===== config.mk =====
export PLATFORM = asap7
export DESIGN_NAME = falu_issue_ctrl
export DESIGN_NICKNAME = d
export VERILOG_FILES = /design/src/rtl/falu_issue_ctrl_pkg.sv /design/src/rtl/falu_shadow_pipe.sv /design/src/rtl/falu_issue_ctrl.sv
export SDC_FILE = /design/constraint.sdc
export NUM_CORES = 1
export LEC_CHECK = 0
export BUFFER_PORTS_ARGS = -buffer_cell BUFx2_ASAP7_75t_R
export CAP_MARGIN = 10
export CORE_MARGIN = 1
export CORE_UTILIZATION = 35
export CORNER = TC
export CTS_CLUSTER_DIAMETER = 15
export DETAILED_ROUTE_END_ITERATION = 10
export GPL_ROUTABILITY_DRIVEN = 0
export PLACE_DENSITY = 0.64
export SLEW_MARGIN = 20
export SYNTH_ARGS = -nofsm -noshare
export SYNTH_HDL_FRONTEND = slang
export SYNTH_SLANG_ARGS = --single-unit
export TNS_END_PERCENT = 50

===== constraint.sdc =====
# times in ps, capacitances in fF
create_clock -name Clk -period 260 [get_ports Clk]
set_clock_uncertainty 10 [all_clocks]
set_input_delay 26 -clock Clk [delete_from_list [all_inputs] [get_ports Clk]]
set_output_delay 26 -clock Clk [all_outputs]
set_load 1 [all_outputs]

===== src/rtl/falu_issue_ctrl_pkg.sv =====
// Shared definitions for the FAlu issue controller: field widths, latency default
// and FSM state encodings.
package falu_issue_ctrl_pkg;

    localparam int MIC_OP_W     = 8;   // `MicOperateCode width
    localparam int ARCH_REG_W   = 5;   // `ArchRegBUs width
    localparam int FALU_LATENCY = 3;

    localparam logic [1:0] FIC_IDLE   = 2'd0;
    localparam logic [1:0] FIC_DRAIN  = 2'd1;
    localparam logic [1:0] FIC_SERIAL = 2'd2;

endpackage


===== src/rtl/falu_shadow_pipe.sv =====
// Fixed-latency shadow of the FAlu pipeline carrying {valid, tag, serial} per stage;
// flush drops all valids while tags/serial bits simply keep shifting.
module falu_shadow_pipe #(
    parameter int LATENCY = 3,
    parameter int TAG_W   = 6
) (
    input  logic             clk,
    input  logic             rst_n,
    input  logic             flush,
    input  logic             ld_valid,
    input  logic             ld_serial,
    input  logic [TAG_W-1:0] ld_tag,
    output logic             any_valid,
    output logic             out_valid,
    output logic             out_serial,
    output logic [TAG_W-1:0] out_tag
);

    logic [LATENCY-1:0] vld;
    logic [LATENCY-1:0] ser;
    logic [TAG_W-1:0]   tag [LATENCY];

    always_ff @(posedge clk or negedge rst_n) begin
        if (!rst_n) begin
            vld <= '0;
            ser <= '0;
            for (int unsigned i = 0; i < LATENCY; i++) begin
                tag[i] <= '0;
            end
        end else begin
            vld[0] <= ld_valid & ~flush;
            ser[0] <= ld_serial;
            tag[0] <= ld_tag;
            for (int unsigned i = 1; i < LATENCY; i++) begin
                vld[i] <= vld[i-1] & ~flush;
                ser[i] <= ser[i-1];
                tag[i] <= tag[i-1];
            end
        end
    end

    assign any_valid  = |vld;
    assign out_valid  = vld[LATENCY-1];
    assign out_serial = ser[LATENCY-1];
    assign out_tag    = tag[LATENCY-1];

endmodule


===== src/rtl/falu_issue_ctrl.sv =====
// Round-robin issue controller for the shared FAlu with FCSR0 serialisation
// (drain before issue, retire before anything else issues).
module falu_issue_ctrl
    import falu_issue_ctrl_pkg::*;
#(
    parameter int WIDTH_FALU = 32,
    parameter int LATENCY    = FALU_LATENCY,
    parameter int TAG_W      = 6
) (
    input  logic                  Clk,
    input  logic                  Rest,
    input  logic                  ReqValid0,
    input  logic                  ReqValid1,
    input  logic                  ReqSerial0,
    input  logic                  ReqSerial1,
    input  logic [MIC_OP_W-1:0]   ReqOp0,
    input  logic [MIC_OP_W-1:0]   ReqOp1,
    input  logic [TAG_W-1:0]      ReqTag0,
    input  logic [TAG_W-1:0]      ReqTag1,
    input  logic [ARCH_REG_W-1:0] ReqRd0,
    input  logic [ARCH_REG_W-1:0] ReqRd1,
    output logic                  ReqReady0,
    output logic                  ReqReady1,
    input  logic                  Flush,
    output logic                  FaluValid,
    output logic [MIC_OP_W-1:0]   FaluOp,
    output logic [ARCH_REG_W-1:0] FaluRd,
    output logic                  WbValid,
    output logic [TAG_W-1:0]      WbTag,
    output logic                  Busy
);

    generate
        if (LATENCY < 1 || LATENCY > 8 || WIDTH_FALU < 1) begin : g_bad_param
            $error("falu_issue_ctrl: LATENCY must be 1..8");
        end
    endgenerate

    logic [1:0] state, state_nxt;
    logic       last_gnt, ser_lane;
    logic       gnt0, gnt1, accept;
    logic       win, win_valid, win_serial;
    logic       pipe_any, pipe_empty;
    logic       wb_raw, wb_serial;

    assign win        = (ReqValid0 & ReqValid1) ? ~last_gnt : ReqValid1;
    assign win_valid  = ReqValid0 | ReqValid1;
    assign win_serial = win ? ReqSerial1 : ReqSerial0;
    assign pipe_empty = ~pipe_any & ~FaluValid;

    always_comb begin
        gnt0      = 1'b0;
        gnt1      = 1'b0;
        state_nxt = state;
        case (state)
            FIC_IDLE: begin
                if (win_valid) begin
                    if (!win_serial || pipe_empty) begin
                        gnt0 = ~win;
                        gnt1 = win;
                        if (win_serial) state_nxt = FIC_SERIAL;
                    end else begin
                        state_nxt = FIC_DRAIN;
                    end
                end
            end
            FIC_DRAIN: begin
                if (pipe_empty) begin
                    if (ser_lane ? ReqValid1 : ReqValid0) begin
                        gnt0      = ~ser_lane;
                        gnt1      = ser_lane;
                        state_nxt = FIC_SERIAL;
                    end else begin
                        state_nxt = FIC_IDLE;
                    end
                end
            end
            FIC_SERIAL: begin
                if (wb_raw && wb_serial) state_nxt = FIC_IDLE;
            end
            default: state_nxt = FIC_IDLE;
        endcase
        if (Flush) begin
            gnt0      = 1'b0;
            gnt1      = 1'b0;
            state_nxt = FIC_IDLE;
        end
    end

    assign accept    = gnt0 | gnt1;
    assign ReqReady0 = gnt0 & Rest;
    assign ReqReady1 = gnt1 & Rest;

    always_ff @(posedge Clk or negedge Rest) begin
        if (!Rest) begin
            state     <= FIC_IDLE;
            last_gnt  <= 1'b1;
            ser_lane  <= 1'b0;
            FaluValid <= 1'b0;
            FaluOp    <= '0;
            FaluRd    <= '0;
        end else begin
            state     <= state_nxt;
            FaluValid <= accept;
            if (accept) begin
                last_gnt <= gnt1;
                FaluOp   <= gnt1 ? ReqOp1 : ReqOp0;
                FaluRd   <= gnt1 ? ReqRd1 : ReqRd0;
            end
            if (state == FIC_IDLE && state_nxt == FIC_DRAIN) ser_lane <= win;
        end
    end

    falu_shadow_pipe #(
        .LATENCY (LATENCY),
        .TAG_W   (TAG_W)
    ) u_pipe (
        .clk        (Clk),
        .rst_n      (Rest),
        .flush      (Flush),
        .ld_valid   (accept),
        .ld_serial  (gnt1 ? ReqSerial1 : ReqSerial0),
        .ld_tag     (gnt1 ? ReqTag1 : ReqTag0),
        .any_valid  (pipe_any),
        .out_valid  (wb_raw),
        .out_serial (wb_serial),
        .out_tag    (WbTag)
    );

    // A flushed result must not retire even if it reaches the last stage this cycle.
    assign WbValid = wb_raw & ~Flush;
    assign Busy    = (state != FIC_IDLE) | pipe_any | FaluValid;

endmodule


==> results of run 1 <==
==> power groups by stage <==
stage / combinational, mW / clock, mW / sequential, mW
global route: 0.354 / 0.104 / 0.265
finish: 0.338 / 0.0969 / 0.262
CTS: 0.327 / 0.0988 / 0.263
global placement: 0.292 / 0 / 0.270
floorplan: 0.197 / 0 / 0.270
detailed placement: 0.294 / 0 / 0.270
==> synth_stat cells, drive strengths merged (2+ instances only) <==
library cell / number / area [um2]
OA221: 11 / 2.57
INV: 46 / 2.01
BUF: 13 / 1.15
AO211: 3 / 0.700
NAND2: 2 / 0.175
OA21: 12 / 1.22
NOR2: 5 / 0.437
AO21: 13 / 1.14
AND3: 3 / 0.262
OR3: 17 / 1.49
DFFASRHQN: 41 / 15.5
AND2: 4 / 0.350
OA211: 5 / 0.583
OA31: 2 / 0.437
==> worst max-delay path, delay by kind of cell, from the launching register on <==
| family | cells | cell delay [ps] |
|---|---|---|
| AO/OA/AOI/OAI | 1 | 24 |
| buffers and inverters | 3 | 50 |
| flip-flops | 1 | 66 |
| AND/OR/NAND/NOR | 3 | 89 |
==> cells in the final DEF (no fill, tap or decap) <==
master / Yosys / routed
AND2x2: 4 / 3
AND2x4: 0 / 1
AND3x1: 3 / 2
AND3x2: 0 / 1
AND5x1: 1 / 1
AO211x2: 3 / 3
AO21x1: 13 / 12
AO21x2: 0 / 1
AO221x1: 1 / 1
AO22x1: 1 / 1
AO31x2: 1 / 1
AOI21x1: 1 / 1
AOI22x1: 1 / 1
BUFx12f: 0 / 1
BUFx2: 9 / 118
BUFx3: 1 / 25
BUFx6f: 2 / 8
CKINVDCx5p33: 0 / 1
DFFASRHQNx1: 41 / 41
INVx1: 46 / 46
INVx4: 0 / 1
INVx5: 0 / 1
NAND2x1: 2 / 2
NAND3x2: 1 / 1
NOR2x1: 5 / 5
NOR3x1: 1 / 1
OA211x2: 5 / 5
OA21x2: 12 / 12
OA221x2: 11 / 11
OA31x2: 2 / 2
OAI21x1: 1 / 1
OR3x1: 17 / 17
OR4x1: 1 / 1
OR5x1: 1 / 1
TIEHIx1: 1 / 41
==> worst max-delay path by stage <==
stage                     depth (start not counted)  slack, ps                     to
after floorplan                                   6        -15  FaluOp[0]$_DFFE_PN0P_
after global placement                            6        -20  FaluOp[0]$_DFFE_PN0P_
after detailed placement                          6        -24  FaluRd[2]$_DFFE_PN0P_
after CTS                                         7        -66              ReqReady1
after global routing                              7        -72              ReqReady1
final                                             7        -62              ReqReady1
==> sequential cells by signal, indices dropped and copies added (netlist names) <==
signal          cells
FaluRd              5
u_pipe.ser          3
FaluValid           1
u_pipe.out_tag      6
ser_lane            1
u_pipe.vld          2
last_gnt            1
u_pipe.tag         12
FaluOp              8
state               2
==> routing by layer <==
layer / up-vias / global-route usage / routed length, um
M4: 39 / 0.0323 / 73
M7: - / 0 / 0
M1: 945 / - / -
M5: 0 / 0.0285 / 36
M3: 135 / 0.122 / 304
M2: 1286 / 0.128 / 231
M6: 0 / 0 / 0
==> metrics by stage <==
stage / TNS [ps] / util / cells / hold slack (ps) / worst slack, ps
floorplan: -172 / - / 229 / -10.7 / -15.1
global placement: -314 / 0.480 / 371 / 20.4 / -19.6
detailed placement: -363 / 0.480 / 371 / 20.2 / -23.6
CTS: -1040 / 0.538 / 427 / 0.928 / -66.3
global route: -1206 / 0.552 / 437 / 0.0292 / -71.9
finish: -1046 / 0.552 / 437 / 1.80 / -62.1
==> cells by family (layout without fill, tap and decap cells) <==
group                  Yosys count  after routing  share of synthesized area
buffers and inverters           59            201                      0.106
AO/OA/AOI/OAI                   52             52                      0.253
AND/OR/NAND/NOR                 36             36                      0.117
other                            1             41                    0.00147
flip-flops                      41             41                      0.522
==> final cells by class <==
cell class                 count  area share
sequential                    41       0.344
timing repair buffer         147       0.263
inverter                      46      0.0446
tie                           41      0.0397
clock inverter                 3      0.0113
tap                           66      0.0426
clock buffer                   5     0.00808
multi-input combinational     88       0.247
==> what timing repair did <==
item / CTS / global route
endpoints found under the hold margin: 28 / 7
setup endpoints to repair: 25 / 26
cloned: 0 / 1
pin swaps: 12 / 13
hold buffers: 39 / 8
setup buffers: 9 / 2
resized for setup: 7 / 10
==> impl_metrics.json, run 1 <==
{
  "status": "finished with violations",
  "violations": "negative setup slack",
  "maxSlewViolCount": 0,
  "die_y_um": 11.2,
  "p_int_uw": 461,
  "ys_ff_latch": 41,
  "syn-mean-instance-area_um2": 0.158,
  "reg2reg_depth": 9,
  "coreArea_um2": 81.8,
  "maxCapViolCount": 0,
  "startpoint_type": "flop",
  "end_kind": "primary output",
  "grt_pass1_vias": 2325,
  "critPathMaxStageDelay_ps": 66,
  "clock_path_buffers": 2,
  "die_area_um2": 126,
  "ys_seq_area_frac": 0.522,
  "finalCriticalPeriod_ps": 322,
  "fin_crit_sh": 1.24,
  "hpwl_um": 472,
  "synthArstFlopShare": 1.00,
  "holdPathEnd": "FaluOp[4]$_DFFE_PN0P_",
  "drc": 0,
  "drive_above_1_share": 0.528,
  "setup_slack_ps": -62.1,
  "grt-ovfl-total": 0,
  "critPathLaunch": "u_pipe.vld[2]$_DFF_PN0_",
  "nFillCells": 433,
  "numPortBuffers": 68,
  "area_growth_pct": 51.5,
  "syn_area_um2": 29.8,
  "p_seq_frac": 0.376,
  "dr_total_vias": 2405,
  "cts_tree": "built",
  "h-tree-depth": 2,
  "pwr_density_cell_mw_per_mm2": 15500,
  "critPathSlowestCell": "DFFASRHQNx1",
  "final-seq-area_um2": 15.5,
  "grt_start_max_net_pins": 35,
  "min_from": "ReqOp1[4]",
  "power.leakage_nw": 31.6,
  "hp-class": "in2reg",
  "p_sw_uw": 237,
  "routedWlPerCell_um": 1.48,
  "rows": 33,
  "track_usage": 0.0631,
  "tightest_slew_ps": 111,
  "rsz0062_at_grt": "true",
  "p_sw_frac": 0.340,
  "cpMostUsedCell": "BUFx3",
  "initial_utilization": 0.364,
  "finalHoldViolCount": 0,
  "max_freq_ghz": 3.10,
  "synthDistinctLibCells": 29,
  "antenna_left": 0,
  "cp_cell_sequence": "BUFx3, NAND3x2, OR5x1, OA21x2, OR3x1, INVx1, BUFx3",
  "crit_fanout": 2,
  "ys_warn_count": 1,
  "clock_power_share": 0.139,
  "n_antenna_cell": 0,
  "pin_count": 69,
  "multiInputGateArea_um2": 11.1,
  "ys.flop_type": "DFFASRHQNx1",
  "setup_violations": 24,
  "clock_sinks": 41,
  "drtPass1Iterations": 2,
  "placedInstanceArea_um2": 39.3,
  "cts_made_buffers": 5,
  "worstReg2RegEnd": "FaluRd[4]$_DFFE_PN0P_",
  "first_iter_violations": 52,
  "p_comb_frac": 0.485,
  "grt_pass1_wl_um": 1020,
  "design_area_um2": 45.1,
  "clkSlewWorstSetupHoldPaths_ps": 43,
  "cp_data_required_time_ps": 224,
  "relSlewSlack": 0.652,
  "drt-total-wl_um": 645,
  "r2r-start": "FaluValid$_DFF_PN0_",
  "synth_cells": 189,
  "hold_path_depth": 3,
  "via_per_inst": 5.50,
  "finalPower_uw": 698,
  "clock_latency_ps": 56,
  "crit_arrival_ps": 286,
  "rrSetupSlack_ps": -46,
  "nNetsFinal": 415,
  "critPathKind": "reg2out",
  "cts_root_buf": "BUFx2",
  "irDropWorstVdd_uv": 4260,
  "dieWidth_um": 11.2
}
Note: power is estimated with default switching activity, not from simulation.
==> run 2: changes to the inputs <==
--- a/config.mk
+++ b/config.mk
@@ -7,13 +7,15 @@
 export LEC_CHECK = 0
 export BUFFER_PORTS_ARGS = -buffer_cell BUFx2_ASAP7_75t_R
 export CAP_MARGIN = 10
+export CELL_PAD_IN_SITES_DETAIL_PLACEMENT = 0
+export CELL_PAD_IN_SITES_GLOBAL_PLACEMENT = 1
 export CORE_MARGIN = 1
 export CORE_UTILIZATION = 35
 export CORNER = TC
 export CTS_CLUSTER_DIAMETER = 15
 export DETAILED_ROUTE_END_ITERATION = 10
-export GPL_ROUTABILITY_DRIVEN = 0
-export PLACE_DENSITY = 0.64
+export GPL_ROUTABILITY_DRIVEN = 1
+export PLACE_DENSITY = 0.76
 export SLEW_MARGIN = 20
 export SYNTH_ARGS = -nofsm -noshare
 export SYNTH_HDL_FRONTEND = slang
==> impl_metrics.json, run 2 (synthesis results as in run 1) <==
{
  "final_cell_mix": "BUFx2, INVx1, DFFASRHQNx1, TIEHIx1, BUFx3",
  "violations": "negative setup slack",
  "critPathTopFamily": "simple AND/OR/NAND/NOR gates",
  "pin_count": 69,
  "finalHoldViolCount": 0,
  "rows": 33,
  "drtPass1Iterations": 2,
  "path_buf_inv": 3,
  "maxCapViolCount": 0,
  "grt_pass1_vias": 2433,
  "h-tree-depth": 2,
  "critPathKind": "reg2out",
  "via_per_inst": 5.55,
  "gp_congestion": 0.524,
  "cp_cell_sequence": "BUFx3, NAND3x2, OR5x1, OA21x2, OR3x1, INVx1, BUFx3",
  "multiInputGateArea_um2": 11.1,
  "clock_power_share": 0.141,
  "drc": 0,
  "finish.utilization": 0.559,
  "critPathSlowestCell": "DFFASRHQNx1",
  "drt-m2-wl_um": 248,
  "pwr_density_cell_mw_per_mm2": 15300,
  "n_antenna_cell": 0,
  "placedInstanceArea_um2": 39.4,
  "routedWlPerCell_um": 1.55,
  "coreArea_um2": 81.8,
  "cts_made_buffers": 5,
  "die_y_um": 11.2,
  "drive_above_1_share": 0.539,
  "m4_length_um": 68,
  "p_sw_frac": 0.343,
  "tightest_slew_ps": 67.4,
  "hold_path_depth": 3,
  "final-seq-area_um2": 15.5,
  "dp_cells": 372,
  "drt-total-wl_um": 690,
  "cts_root_buf": "BUFx2",
  "grt-ovfl-total": 0,
  "layout_commonest_cell": "BUFx2",
  "area_growth_pct": 53.5,
  "die_area_um2": 126,
  "p_comb_frac": 0.484,
  "cts_tree": "built",
  "largest_reg_flops": 12,
  "clock_latency_ps": 57,
  "critPathMaxStageDelay_ps": 68,
  "antenna_left": 0,
  "p_int_uw": 460,
  "finalPower_uw": 700,
  "dieWidth_um": 11.2,
  "setup_slack_ps": -61.7,
  "cpMostUsedCell": "BUFx3",
  "finalCriticalPeriod_ps": 322,
  "grt_pass1_wl_um": 1120,
  "hpwl_um": 483,
  "relSlewSlack": 0.789,
  "setup_violations": 25,
  "hp-class": "in2reg",
  "p_sw_uw": 240,
  "design_area_um2": 45.7,
  "initial_utilization": 0.364,
  "end_kind": "primary output",
  "routed-wl-m3_um": 333,
  "largest_register": "u_pipe.tag",
  "nNetsFinal": 424,
  "track_usage": 0.0706,
  "fin_crit_sh": 1.24,
  "clkSlewWorstSetupHoldPaths_ps": 44,
  "dr_total_vias": 2475,
  "instances_no_fill": 446,
  "nFillCells": 438,
  "power.leakage_nw": 32.1,
  "p_seq_frac": 0.375,
  "crit_arrival_ps": 286,
  "reg2reg_depth": 9,
  "maxSlewViolCount": 0,
  "place_ws_ps": -30.9,
  "setup_tns_ps": -847,
  "startpoint_type": "flop",
  "crit_fanout": 3,
  "crit_cells": 7,
  "numPortBuffers": 68,
  "max_freq_ghz": 3.11,
  "clock_path_buffers": 2,
  "irDropWorstVdd_uv": 4060,
  "status": "finished with violations",
  "grt_start_max_net_pins": 24,
  "clock_sinks": 41,
  "rsz0062_at_grt": "true",
  "whs_ps": 1.46,
  "cp_data_required_time_ps": 224,
  "first_iter_violations": 39
}
run 2: cell count changes in the layout (fill, tap and decap cells not counted), sizes merged:
| cell | change |
|---|---|
| BUF | +9 |
run 2: layout make-up:
class | count | share of cell area
flip-flops and latches | 41 | 0.340
repair buffers | 156 | 0.273
multi-input cells | 88 | 0.243
inverters | 46 | 0.0440
well taps | 66 | 0.0421
tie cells | 41 | 0.0392
clock inverters | 3 | 0.0112
clock buffers | 5 | 0.00797
run 2: final timing paths:
kind / end / slack, ps / from
worst min-delay path: FaluRd[0]$_DFFE_PN0P_ / 1 / ReqRd1[0]
max in group asynchronous: last_gnt$_DFFE_PN1P_ / 177 / Rest
worst max register to register: FaluRd[1]$_DFFE_PN0P_ / -43 / u_pipe.vld[1]$_DFF_PN0_
worst max-delay path: ReqReady1 / -62 / u_pipe.vld[1]$_DFF_PN0_
min in group asynchronous: u_pipe.out_tag[3]$_DFF_PN0_ / 7 / Rest
worst min register to register: u_pipe.ser[1]$_DFF_PN0_ / 30 / u_pipe.ser[0]$_DFF_PN0_
run 2: power by group through the flow:
stage               clock network, mW  logic [mW]  registers [mW]
floorplan                           0       0.197           0.270
global placement                    0       0.294           0.270
detailed placement                  0       0.295           0.271
CTS                            0.0996       0.336           0.263
global route                    0.105       0.356           0.265
finish                         0.0985       0.339           0.262
run 2: worst register-to-register path, delay by kind of cell (launching register included):
kind | cells | stage delay [ps]
compound gates | 2 | 50
buf+inv | 4 | 86
flops | 1 | 68
simple gates | 3 | 89
run 2: routing by layer:
| metal | share of wire | global-route usage | up-vias |
|---|---|---|---|
| M5 | 0.057 | 0.0268 | 0 |
| M6 | 0 | 0 | 0 |
| M3 | 0.48 | 0.140 | 140 |
| M7 | 0 | 0 | - |
| M2 | 0.36 | 0.148 | 1336 |
| M1 | - | - | 963 |
| M4 | 0.099 | 0.0310 | 36 |
run 2: timing repair:
action	in CTS	in global routing
cloned	1	0
setup endpoints to repair	25	26
gates resized for setup	9	4
endpoints found under the hold margin	46	9
pin swaps	16	5
hold buffers	42	11
setup buffers	12	2
==> run 3: changes to the inputs <==
--- a/config.mk
+++ b/config.mk
@@ -16,7 +16,8 @@
 export DETAILED_ROUTE_END_ITERATION = 10
 export GPL_ROUTABILITY_DRIVEN = 1
 export PLACE_DENSITY = 0.76
-export SLEW_MARGIN = 20
+export SETUP_SLACK_MARGIN = 50.0
+export SLEW_MARGIN = 15
 export SYNTH_ARGS = -nofsm -noshare
 export SYNTH_HDL_FRONTEND = slang
 export SYNTH_SLANG_ARGS = --single-unit
==> impl_metrics.json, run 3 (synthesis results as in run 1) <==
{
  "path_buf_inv": 2,
  "critPathMaxStageDelay_ps": 85,
  "instances_no_fill": 459,
  "drtPass1Iterations": 4,
  "critPathTopFamily": "simple AND/OR/NAND/NOR gates",
  "rsz0062_at_grt": "true",
  "final_cell_mix": "BUFx2, INVx1, DFFASRHQNx1, TIEHIx1, BUFx3",
  "cts_root_buf": "BUFx2",
  "h-tree-depth": 2,
  "grtUsagem4": 0.0362,
  "relSlewSlack": 0.726,
  "nNetsFinal": 437,
  "clock_sinks": 41,
  "rrSetupSlack_ps": -45,
  "cp_cell_sequence": "NAND3x2, OR5x1, OA21x2, OR3x1, INVx1, BUFx3",
  "setup_violations": 25,
  "drt-m2-wl_um": 248,
  "whs_ps": 2.98,
  "maxCapViolCount": 0,
  "cts_made_buffers": 5,
  "hp-class": "in2reg",
  "first_iter_violations": 49,
  "violations": "negative setup slack",
  "pin_count": 69,
  "maxSlewViolCount": 0,
  "antenna_left": 0,
  "min_from": "ReqTag1[2]",
  "grt_start_max_net_pins": 30,
  "grt_pass1_wl_um": 1100,
  "dp_cells": 368,
  "clock_path_buffers": 2,
  "use_m2": 0.137,
  "largest_reg_flops": 12,
  "r2r-start": "FaluValid$_DFF_PN0_",
  "dr_total_vias": 2530,
  "holdPathEnd": "u_pipe.tag[14]$_DFF_PN0_",
  "grt_busiest_layer": "M3",
  "drt-total-wl_um": 710,
  "die_y_um": 11.2,
  "grt-ovfl-total": 0,
  "tightest_slew_ps": 87.8,
  "m4_length_um": 80,
  "critPathSlowestCell": "DFFASRHQNx1",
  "cts_tree": "built",
  "setup_slack_ps": -67.6,
  "clock_latency_ps": 58,
  "area_growth_pct": 58.1,
  "via_per_inst": 5.51,
  "drc": 0,
  "crit_arrival_ps": 292,
  "track_usage": 0.0689,
  "power.leakage_nw": 34.5,
  "finalCriticalPeriod_ps": 328,
  "startpoint_type": "flop",
  "coreArea_um2": 81.8,
  "numPortBuffers": 68,
  "critPathKind": "reg2out",
  "rows": 33,
  "irDropWorstVdd_uv": 4480,
  "cp_data_required_time_ps": 224,
  "worstReg2RegEnd": "FaluRd[0]$_DFFE_PN0P_",
  "hpwl_um": 472,
  "fin_crit_sh": 1.26,
  "gp_congestion": 0.539,
  "finalPower_uw": 723,
  "grt_pass1_vias": 2489,
  "routed-wl-m3_um": 342,
  "n_antenna_cell": 0,
  "drive_above_1_share": 0.565,
  "use_m3": 0.139,
  "layout_commonest_cell": "BUFx2",
  "finalHoldViolCount": 0,
  "hold_path_depth": 4,
  "pwr_density_cell_mw_per_mm2": 15300,
  "place_ws_ps": -36.3,
  "die_area_um2": 126,
  "clkSlewWorstSetupHoldPaths_ps": 47,
  "end_kind": "primary output",
  "dieWidth_um": 11.2,
  "largest_register": "u_pipe.tag",
  "max_freq_ghz": 3.05,
  "routedWlPerCell_um": 1.55,
  "status": "finished with violations",
  "reg2reg_depth": 8,
  "initial_utilization": 0.364,
  "crit_fanout": 3
}
==> run 3: repair_timing <==
action                                 4_1_cts  5_1_grt
cloned                                       2        1
resized for setup                           18        6
setup endpoints to repair                   29       29
endpoints found under the hold margin       31       15
setup buffers                               10        4
pin swaps                                   10       20
hold buffers                                52       14
==> run 3: how the worst max path moves through the flow <==
| stage | from | end | depth (start not counted) | slack [ps] |
|---|---|---|---|---|
| floorplan | u_pipe.vld[2]$_DFF_PN0_ | FaluOp[0]$_DFFE_PN0P_ | 6 | -15 |
| global placement | u_pipe.vld[2]$_DFF_PN0_ | FaluOp[7]$_DFFE_PN0P_ | 5 | -33 |
| detailed placement | u_pipe.vld[2]$_DFF_PN0_ | FaluOp[7]$_DFFE_PN0P_ | 5 | -36 |
| CTS | state[0]$_DFF_PN0_ | ReqReady0 | 5 | -69 |
| global route | u_pipe.vld[2]$_DFF_PN0_ | ReqReady1 | 7 | -75 |
| finish | FaluValid$_DFF_PN0_ | ReqReady1 | 6 | -68 |
==> run 3: final cells by class <==
type | instances | area, um2
Timing Repair Buffer | 169 | 13.8
Tie cell | 41 | 1.79
Clock inverter | 3 | 0.321
Tap cell | 66 | 1.92
Fill cell | 420 | 34.7
Inverter | 46 | 2.04
Clock buffer | 5 | 0.365
Multi-Input combinational cell | 88 | 11.3
Sequential cell | 41 | 15.5
==> run 3: report_power, final <==
part | internal [mW] | switching [mW] | total (mW) | leakage (nW)
clock network | 0.0273 | 0.0735 | 0.101 | 0.750
registers | 0.242 | 0.0224 | 0.264 | 7.30
logic | 0.205 | 0.152 | 0.357 | 26.4
total | 0.474 | 0.248 | 0.723 | 34.5
==> run 3: layer usage <==
layer | vias up | share of wire
M1 | 989 | -
M5 | 0 | 0.052
M7 | - | 0
M2 | 1354 | 0.35
M6 | 0 | 0
M3 | 151 | 0.48
M4 | 36 | 0.11
==> run 3: worst register-to-register path: cells and delay by family, from the launching register on <==
kind                   cells  stage delay, ps
and+or+nand+nor            3             101
AOI/OAI and AO/OA          2              50
DFF                        1              85
buffers and inverters      3              61
==> run 3: per-stage QoR <==
step                       util  TNS [ps]  cell area, um2
after floorplan               -      -169            31.6
after global placement    0.477      -408            39.0
after detailed placement  0.477      -448            39.0
after CTS                 0.555      -708            45.4
after global routing      0.576     -1086            47.1
final                     0.576      -963            47.1
